File: config.mk
export PLATFORM = asap7
export DESIGN_NAME = snitch_barrier_handshake
export DESIGN_NICKNAME = d
export VERILOG_FILES = /design/src/rtl/snitch_barrier_handshake.sv
export SDC_FILE = /design/constraint.sdc
export NUM_CORES = 1
export LEC_CHECK = 0
export BUFFER_PORTS_ARGS = -buffer_cell BUFx3_ASAP7_75t_R
export CAP_MARGIN = 20
export CORE_AREA = 1 1 8.8 6
export CORNER = BC
export CTS_CLUSTER_DIAMETER = 25
export DETAILED_ROUTE_END_ITERATION = 8
export DIE_AREA = 0 0 9.8 7
export PLACE_DENSITY = 0.75
export SETUP_SLACK_MARGIN = 10.0
export SYNTH_ARGS = -nofsm -noshare
export SYNTH_HDL_FRONTEND = slang
export SYNTH_SLANG_ARGS = --single-unit
File: constraint.sdc
# times in ps, capacitances in fF
create_clock -name clk_i -period 180 [get_ports clk_i]
set_input_delay 45 -clock clk_i [delete_from_list [all_inputs] [get_ports clk_i]]
set_output_delay 45 -clock clk_i [all_outputs]
set_load 2 [all_outputs]
File: src/rtl/snitch_barrier_handshake.sv
// snitch_barrier_handshake
//   Per-core front end to the cluster hardware barrier. Each core enters the
//   barrier over a valid/ready request channel. The block emits a one-cycle
//   arrival pulse for that core, then holds the core until the barrier's
//   one-cycle release pulse. It then returns a valid/ready response.
//   Every output is decoded from registered state only.
//
// Parameters
//   NrCores       number of cores (must be >= 1)
//   WaitCntWidth  width of the per-core wait-cycle counter
//
// Ports
//   clk_i          clock
//   rst_i          asynchronous, active-high reset
//   req_valid_i    [NrCores]   core i requests barrier entry
//   req_ready_o    [NrCores]   core i request accepted (core idle)
//   rsp_valid_o    [NrCores]   barrier passed, response pending for core i
//   rsp_ready_i    [NrCores]   core i consumes response
//   arrive_o       [NrCores]   one-cycle arrival pulse to the barrier
//   release_i                  one-cycle release pulse from the barrier
//   episode_o      [16]        completed barrier episodes (wraps)
//   wait_cycles_o  [NrCores*WaitCntWidth] per-core wait time of last episode
//
// Optional feature macro: SNITCH_BARRIER_PERF_EN
//   Defined  : per-core saturating wait counters drive wait_cycles_o.
//   Undefined: wait_cycles_o is tied to zero and no counter flops exist.

module snitch_barrier_handshake #(
    parameter int unsigned NrCores      = 1,
    parameter int unsigned WaitCntWidth = 32
) (
    input  logic                            clk_i,
    input  logic                            rst_i,
    input  logic [NrCores-1:0]              req_valid_i,
    output logic [NrCores-1:0]              req_ready_o,
    output logic [NrCores-1:0]              rsp_valid_o,
    input  logic [NrCores-1:0]              rsp_ready_i,
    output logic [NrCores-1:0]              arrive_o,
    input  logic                            release_i,
    output logic [15:0]                     episode_o,
    output logic [NrCores*WaitCntWidth-1:0] wait_cycles_o
);

    typedef enum logic [1:0] {
        IDLE,
        ARRIVE,
        WAIT,
        RESP
    } state_e;

    state_e state_q [NrCores];
    state_e state_d [NrCores];

    // State register
    always_ff @(posedge clk_i or posedge rst_i) begin
        if (rst_i) begin
            for (int unsigned i = 0; i < NrCores; i++) begin
                state_q[i] <= IDLE;
            end
        end else begin
            state_q <= state_d;
        end
    end

    // Next-state logic, one independent FSM per core
    always_comb begin
        for (int unsigned i = 0; i < NrCores; i++) begin
            state_d[i] = state_q[i];
            unique case (state_q[i])
                IDLE:    if (req_valid_i[i]) state_d[i] = ARRIVE;
                ARRIVE:  state_d[i] = WAIT;
                WAIT:    if (release_i) state_d[i] = RESP;
                RESP:    if (rsp_ready_i[i]) state_d[i] = IDLE;
                default: state_d[i] = IDLE;
            endcase
        end
    end

    // Output decode from registered state only
    always_comb begin
        req_ready_o = '0;
        rsp_valid_o = '0;
        arrive_o    = '0;
        for (int unsigned i = 0; i < NrCores; i++) begin
            req_ready_o[i] = (state_q[i] == IDLE);
            arrive_o[i]    = (state_q[i] == ARRIVE);
            rsp_valid_o[i] = (state_q[i] == RESP);
        end
    end

    // Episode counter: every release pulse completes one episode
    always_ff @(posedge clk_i or posedge rst_i) begin
        if (rst_i) begin
            episode_o <= '0;
        end else if (release_i) begin
            episode_o <= episode_o + 16'd1;
        end
    end

`ifdef SNITCH_BARRIER_PERF_EN
    logic [WaitCntWidth-1:0]         cnt_q [NrCores];
    logic [NrCores*WaitCntWidth-1:0] wait_q;

    function automatic logic [WaitCntWidth-1:0] sat_inc(input logic [WaitCntWidth-1:0] v);
        return (&v) ? v : v + WaitCntWidth'(1);
    endfunction

    // The ARRIVE cycle preloads 1, so the latched value covers the cycles
    // from acceptance up to and including the release cycle.
    always_ff @(posedge clk_i or posedge rst_i) begin
        if (rst_i) begin
            for (int unsigned i = 0; i < NrCores; i++) begin
                cnt_q[i] <= '0;
            end
            wait_q <= '0;
        end else begin
            for (int unsigned i = 0; i < NrCores; i++) begin
                if (state_q[i] == ARRIVE) begin
                    cnt_q[i] <= WaitCntWidth'(1);
                end else if (state_q[i] == WAIT) begin
                    cnt_q[i] <= sat_inc(cnt_q[i]);
                    if (release_i) begin
                        wait_q[i*WaitCntWidth +: WaitCntWidth] <= sat_inc(cnt_q[i]);
                    end
                end
            end
        end
    end

    assign wait_cycles_o = wait_q;
`else
    assign wait_cycles_o = '0;
`endif

endmodule

==> results of run 1 <==
-- final timing paths --
path	slack, ps	cells after the start	to	startpoint
setup / recovery	5	5	episode_o[8]	episode_o[4]
hold / removal	14	2	state_q[1]	rsp_ready_i
setup reg to reg	5	5	episode_o[8]	episode_o[4]
hold reg to reg	43	2	episode_o[15]	episode_o[15]
max in group asynchronous	127	2	episode_o[0]	rst_i
min in group asynchronous	33	2	episode_o[9]	rst_i
-- sequential cells by signal, indices dropped and copies added (netlist names) --
name / cells
episode_o: 16
state_q: 2
-- cells in the final DEF, fill, tap and decap left out, drive strengths merged --
| master | instances |
|---|---|
| AND2 | 4 |
| AND3 | 1 |
| AO32 | 1 |
| AOI21 | 1 |
| BUF | 47 |
| DFFASRHQN | 18 |
| INV | 20 |
| NAND2 | 2 |
| NOR2 | 4 |
| OA21 | 1 |
| OAI21 | 2 |
| OR2 | 1 |
| OR3 | 3 |
| OR4 | 7 |
| OR5 | 3 |
| TIEHI | 18 |
| TIELO | 32 |
| XNOR2 | 13 |
-- worst reg2reg max path, stage delays in order (launching register included) --
cell and delay [ps]:
DFFASRHQNx1 45, OR4x1 30, OR5x1 38, BUFx3 20, NOR2x1 9, XNOR2x2 21
-- routing by layer --
layer  up-vias  wire (um)  GRT usage
M1         399          -          -
M2         530         99      0.102
M3          85        129     0.0957
M4          45         24     0.0204
M5           0         39     0.0468
M6           0          0          0
M7           -          0          0
-- area by class of cell --
class                           count  area, sq um
Tap cell                           36         1.05
Multi-Input combinational cell     43         5.10
Sequential cell                    18         6.82
Clock buffer                        4        0.394
Tie cell                           50         2.19
Inverter                           20        0.904
Fill cell                         198         17.3
Timing Repair Buffer               43         3.76
-- through the flow --
stage | total power, uW | worst slack, ps | cell area (sq um) | std cells | hold WS (ps)
final | 843 | 4.73 | 20.2 | 214 | 14.0
after global routing | 869 | 1.35 | 20.2 | 214 | 13.4
after CTS | 806 | 4.77 | 19.7 | 209 | 14.1
after detailed placement | 687 | 3.69 | 18.8 | 199 | 44.0
after global placement | 681 | 6.07 | 18.8 | 199 | 41.9
after floorplan | 543 | -11.3 | 17.4 | 164 | 40.3
-- synth_stat cells (all sizes together) --
master     instances
TIEHI              1
OA21               1
BUF               33
XNOR2             13
AND2               4
DFFASRHQN         18
OAI21              2
OR4                7
AOI21              1
AO32               1
AND3               1
OR2                1
NOR2               4
NAND2              2
INV               20
OR3                3
OR5                3
TIELO              1
-- cells by family (layout without fill, tap and decap cells) --
| group | Yosys count | in the layout | synth area share |
|---|---|---|---|
| other | 2 | 50 | 0.00574 |
| xor gates and xnor gates | 13 | 13 | 0.138 |
| AOI/OAI and AO/OA | 5 | 5 | 0.0373 |
| buffers and inverters | 53 | 67 | 0.216 |
| DFF | 18 | 18 | 0.447 |
| and+or+nand+nor | 25 | 25 | 0.156 |
-- power breakdown --
| part | switching, uW | internal, uW | leakage, uW |
|---|---|---|---|
| Clock | 48.0 | 47.5 | 0.000283 |
| Sequential | 50.9 | 229 | 0.00215 |
| Combinational | 203 | 264 | 0.00752 |
-- what timing repair did --
item / CTS / global route
gates resized for setup: 0 / 3
setup buffers: 6 / 5
setup endpoints to repair: 8 / 12
pin swaps: 2 / 6
==> flow_summary.ini, run 1 <==
[yosys]
syn_area_sq_um = 15.3
yosysTopAreaCell = DFFASRHQNx1
synth_cell_types = 20
synth_seq_area_share = 0.447
synth_top_area_frac = 0.447
synthTopCellsByArea = DFFASRHQNx1 45%, BUFx2 15%, XNOR2x2 13%
ys_warn_count = 1
syn_inst = 116
synth_seq_cells = 18
avgSynthCellArea_sq_um = 0.131

[clock_tree]
cts-root-buf = BUFx2
cts_hold_buf = 0
htree_levels = 1
clock_latency_ps = 34
cts_sinks = 18
numCtsBuffers = 3
cts.path.max_buffers = 2
cts_tree = built
clkTransAtPathRegs_ps = 23

[floorplan]
core-area_sq_um = 37.5
dieHeight_um = 7
io_pins = 56
start_util = 0.406
die-area_sq_um = 68.6
fp.dieW_um = 9.80
row_count = 18

[critical_path]
crit_buf_inv = 1
arrival_ps = 197
crit_path_max_fanout = 4
start_kind = flip-flop
crit_type = flip-flop to flip-flop
max_stage_delay_ps = 45
end_kind = flip-flop
critPathRequiredTime_ps = 202
worstPathCellList = OR4x1 -> OR5x1 -> BUFx3 -> NOR2x1 -> XNOR2x2
crit_family = simple AND/OR/NAND/NOR gates
slowest_stage = DFFASRHQNx1

[routing]
wl_um = 293
vias = 1059
ant_nets = 0
wl_per_cell_um = 1.37
drcViolationCount = 0
viasPerCell = 4.95
drt_iter0_drc = 22
first_pass_iters = 2

[pwr]
powerDensity_nw_per_um2 = 41700
power_leakage_uw = 0.00996
peakVddDrop_mv = 8.47

[layout]
diodes = 0
nets = 184
layout-drive-gt1-share = 0.382
area_growth_pct = 32.6
utilization = 0.539

[global_route]
grt_usage = 0.0529
grt_pass1_wl_um = 461
grt_max_degree = 19
grt_pass1_vias = 1053
grt-ovfl-total = 0

[timing]
timing.final.crit_share = 0.974
finalSetupViolations = 0
fin_crit_ps = 175
rsz0062_at_grt = yes
relSlewSlack = 0.644
setup_tns_ps = 0
final_hold_viol_count = 0
max_freq_mhz = 5710
tightest_slew_ps = 114
slew_viol_final = 0
skew_ps = 2.65

[placement]
port_buffers = 23
gp_congestion = 0.501
hpwl_um = 238

[min_path]
min_path_type = input pin to flip-flop

[run_status]
run_status = finished, final reports clean

[flow_run]
drv_cap = 0
(Power assumes the default switching activity.)
==> run 2, diff against run 1 <==
--- a/config.mk
+++ b/config.mk
@@ -9,11 +9,9 @@
 export CAP_MARGIN = 20
 export CORE_AREA = 1 1 8.8 6
 export CORNER = BC
-export CTS_CLUSTER_DIAMETER = 25
 export DETAILED_ROUTE_END_ITERATION = 8
 export DIE_AREA = 0 0 9.8 7
 export PLACE_DENSITY = 0.75
-export SETUP_SLACK_MARGIN = 10.0
 export SYNTH_ARGS = -nofsm -noshare
 export SYNTH_HDL_FRONTEND = slang
 export SYNTH_SLANG_ARGS = --single-unit
==> flow_summary.ini, run 2 (synthesized netlist as in run 1, its figures left out) <==
[layout]
area_growth_pct = 31.1
largest_register = episode_o
nets = 182
reg.largest.list = episode_o (16), state_q (2)
layout_common_cells = 40 x BUFx3, 32 x TIELOx1, 20 x INVx1, 18 x DFFASRHQNx1, 18 x TIEHIx1
stdcell_count = 212
layout-drive-gt1-share = 0.358
diodes = 0
fillers = 225
final_common_cell = BUFx3
largest_reg_flops = 16

[clock_tree]
cts_tree = built
cts.path.max_buffers = 2
cts-root-buf = BUFx2
numCtsBuffers = 3
cts_sinks = 18
clkTransAtPathRegs_ps = 23
htree_levels = 1
clock_latency_ps = 33

[pwr]
peakVddDrop_mv = 8.95
power_leakage_uw = 0.00991
powerDensity_nw_per_um2 = 40500

[timing]
finalSetupViolations = 0
rsz0062_at_grt = yes
tightest_slew_ps = 112
relSlewSlack = 0.650
fin_crit_ps = 179
timing.final.crit_share = 0.995
max_freq_mhz = 5580
final_hold_viol_count = 0
setup_tns_ps = 0
slew_viol_final = 0
skew_ps = 2.95

[placement]
hpwl_um = 232
port_buffers = 23
dpl.cell_count = 202
gp_congestion = 0.481

[routing]
vias = 1036
wl_per_cell_um = 1.26
viasPerCell = 4.89
drt_iter0_drc = 4
wl_um = 268
ant_nets = 0
first_pass_iters = 2
drcViolationCount = 0

[global_route]
grt_pass1_wl_um = 438
grt_usage = 0.0492
grt_pass1_vias = 1027
grt-ovfl-total = 0
grt_max_degree = 19

[floorplan]
dieHeight_um = 7
row_count = 18
start_util = 0.406
core-area_sq_um = 37.5
die-area_sq_um = 68.6
io_pins = 56
fp.dieW_um = 9.80

[critical_path]
start_kind = flip-flop
crit_path_max_fanout = 5
timing.rr.start = episode_o[4]
end_kind = flip-flop
critPathRequiredTime_ps = 200
crit_type = flip-flop to flip-flop
startpoint = episode_o[4]
arrival_ps = 200

[flow_run]
drv_cap = 0

[min_path]
holdCritStartpoint = rsp_ready_i
min_path_type = input pin to flip-flop

[run_status]
run_status = finished, final reports clean
==> run 2: report_power, final <==
part	switching [uW]	internal, uW
registers	47.8	229
logic	194	245
clock network	46.3	47.5
total	288	522
==> run 2: worst max-delay path, stage by stage (launching register included) <==
cell and delay [ps]:
DFFASRHQNx1 46, OR4x1 30, OR5x1 40, BUFx3 20, NOR2x1 8, XNOR2x2 21
==> run 2: timing repair <==
item	in CTS	in global routing
hold buffers	0	0
resized for setup	0	1
setup buffers	2	4
setup endpoints to repair	4	4
pin swaps	1	4
==> run 2: final cells by class <==
class / count / area, sq um / share of cell area
Multi-Input combinational cell: 43 / 5.04 / 0.252
Inverter: 20 / 0.875 / 0.0438
Clock buffer: 4 / 0.394 / 0.0197
Timing Repair Buffer: 41 / 3.62 / 0.181
Tie cell: 50 / 2.19 / 0.109
Sequential cell: 18 / 6.82 / 0.341
Tap cell: 36 / 1.05 / 0.0525
==> run 2: worst paths after layout <==
path | to | cells after the start | slack (ps)
max in group asynchronous | episode_o[11] | 2 | 126
worst min-delay path | state_q[1] | 2 | 15
worst max register to register | episode_o[8] | 5 | 0.8
min in group asynchronous | episode_o[10] | 2 | 32
worst min register to register | episode_o[15] | 2 | 43
worst max-delay path | episode_o[8] | 5 | 0.8
==> run 2: through the flow <==
step	cell area [sq um]	power, uW	hold WS, ps	setup slack [ps]	util
floorplan	17.4	543	40.3	-11.4	-
global placement	19.0	691	42.1	3.36	0.507
detailed placement	19.0	697	43.3	0.931	0.507
CTS	19.6	795	14.8	0.186	0.523
global route	20.0	837	14.4	-4.47	0.533
finish	20.0	810	15.3	0.843	0.533
==> run 2: routing by layer <==
| layer | global-route usage | vias to the layer above | wire length [um] |
|---|---|---|---|
| M2 | 0.0927 | 523 | 92 |
| M1 | - | 394 | - |
| M6 | 0 | 0 | 0 |
| M7 | 0 | - | 0 |
| M3 | 0.0976 | 79 | 130 |
| M4 | 0.0216 | 40 | 21 |
| M5 | 0.0316 | 0 | 24 |
==> run 3, diff against run 2 <==
--- a/config.mk
+++ b/config.mk
@@ -7,10 +7,10 @@
 export LEC_CHECK = 0
 export BUFFER_PORTS_ARGS = -buffer_cell BUFx3_ASAP7_75t_R
 export CAP_MARGIN = 20
-export CORE_AREA = 1 1 8.8 6
+export CORE_AREA = 1.5 1.5 9.3 6.5
 export CORNER = BC
 export DETAILED_ROUTE_END_ITERATION = 8
-export DIE_AREA = 0 0 9.8 7
+export DIE_AREA = 0 0 10.8 8
 export PLACE_DENSITY = 0.75
 export SYNTH_ARGS = -nofsm -noshare
 export SYNTH_HDL_FRONTEND = slang
==> flow_summary.ini, run 3 (synthesized netlist as in run 1, its figures left out) <==
[routing]
viasPerCell = 4.91
wl_per_cell_um = 1.44
vias = 1017
wl_um = 299
drcViolationCount = 0
drt_iter0_drc = 18
first_pass_iters = 2
ant_nets = 0

[timing]
rsz0062_at_grt = yes
skew_ps = 3.15
max_freq_mhz = 5620
relSlewSlack = 0.653
timing.final.crit_share = 0.988
finalSetupViolations = 0
tightest_slew_ps = 111
fin_crit_ps = 178
setup_tns_ps = 0
slew_viol_final = 0
final_hold_viol_count = 0

[clock_tree]
cts_sinks = 18
cts.path.max_buffers = 2
clock_latency_ps = 33
htree_levels = 1
numCtsBuffers = 3
clkTransAtPathRegs_ps = 22
cts-root-buf = BUFx2
cts_tree = built
cts_hold_buf = 0

[critical_path]
crit_type = flip-flop to flip-flop
critPathRequiredTime_ps = 200
end_kind = flip-flop
crit_path_max_fanout = 5
start_kind = flip-flop
arrival_ps = 197

[layout]
largest_reg_flops = 16
layout_common_cells = 37 x BUFx3, 32 x TIELOx1, 20 x INVx1, 18 x DFFASRHQNx1, 18 x TIEHIx1
utilization = 0.514
layout-drive-gt1-share = 0.339
reg.largest.list = episode_o (16), state_q (2)
final_common_cell = BUFx3
diodes = 0
nets = 178
multiInputGateArea_sq_um = 5.04
fillers = 222
seq_area_sq_um = 6.82
area_growth_pct = 27.4
largest_register = episode_o
stdcell_count = 207

[flow_run]
drv_cap = 0

[pwr]
peakVddDrop_mv = 6.71
power_leakage_uw = 0.00940
powerDensity_nw_per_um2 = 39300
power_uw = 764

[floorplan]
io_pins = 56
dieHeight_um = 8
row_count = 18
start_util = 0.404
core-area_sq_um = 37.8
die-area_sq_um = 86.4
fp.dieW_um = 10.8

[global_route]
top_usage_layer = M2
gr-usage-m3 = 0.0721
grt_max_degree = 19
gr-usage-m4 = 0.0300
grt_pass1_vias = 1009
grt_pass1_wl_um = 465
grt_usage = 0.0422
grt_util_m2 = 0.0861
grt-ovfl-total = 0

[placement]
port_buffers = 23
gp_congestion = 0.475
dpl.cell_count = 201
hpwl_um = 258

[run_status]
run_status = finished, final reports clean

[min_path]
min_path_type = input pin to flip-flop
==> run 3: cell type report <==
class                           count  share of cell area
Tap cell                           36              0.0540
Sequential cell                    18               0.351
Tie cell                           50               0.113
Timing Repair Buffer               37               0.167
Inverter                           20              0.0450
Clock buffer                        3              0.0113
Multi-Input combinational cell     43               0.260
==> run 3: path summary, 6_finish.rpt <==
kind,start,to,slack [ps],cells past startpoint
setup / recovery,episode_o[4],episode_o[8],2,5
hold / removal,rsp_ready_i,state_q[1],17,2
setup reg to reg,episode_o[4],episode_o[8],2,5
hold reg to reg,episode_o[15],episode_o[15],42,2
max in group asynchronous,rst_i,episode_o[7],127,2
min in group asynchronous,rst_i,episode_o[2],35,2
==> run 3: worst max-delay path, stage by stage, from the launching register on <==
cell and delay [ps]:
DFFASRHQNx1 45, OR4x1 30, OR5x1 40, BUFx3 19
NOR2x1 8, XNOR2x2 22
==> run 3: per-stage QoR <==
step | setup slack [ps] | hold WS, ps | cell area (sq um)
6_report | 2.12 | 17.0 | 19.4
5_1_grt | -0.741 | 15.0 | 19.4
4_1_cts | -0.482 | 16.1 | 19.2
3_5_place_dp | 0.377 | 43.5 | 19.0
3_3_place_gp | 2.02 | 42.0 | 19.0
2_1_floorplan | -11.4 | 40.3 | 17.4
==> run 3: layer usage <==
layer  part of all wire  up-vias  wire (um)
M2                 0.36      507        107
M6                    0        0          0
M4                 0.11       40         34
M1                    -      385          -
M3                 0.43       85        129
M7                    0        -          0
M5                0.090        0         27
==> run 3: timing repair <==
item,4_1_cts,5_1_grt
setup buffers,0,3
endpoints found under the setup margin,3,4
resized for setup,0,0
pin swaps,2,1
==> run 3: power breakdown <==
part / switching, uW / internal [uW]
clock network: 43.1 / 22.8
registers: 47.4 / 229
logic: 191 / 230
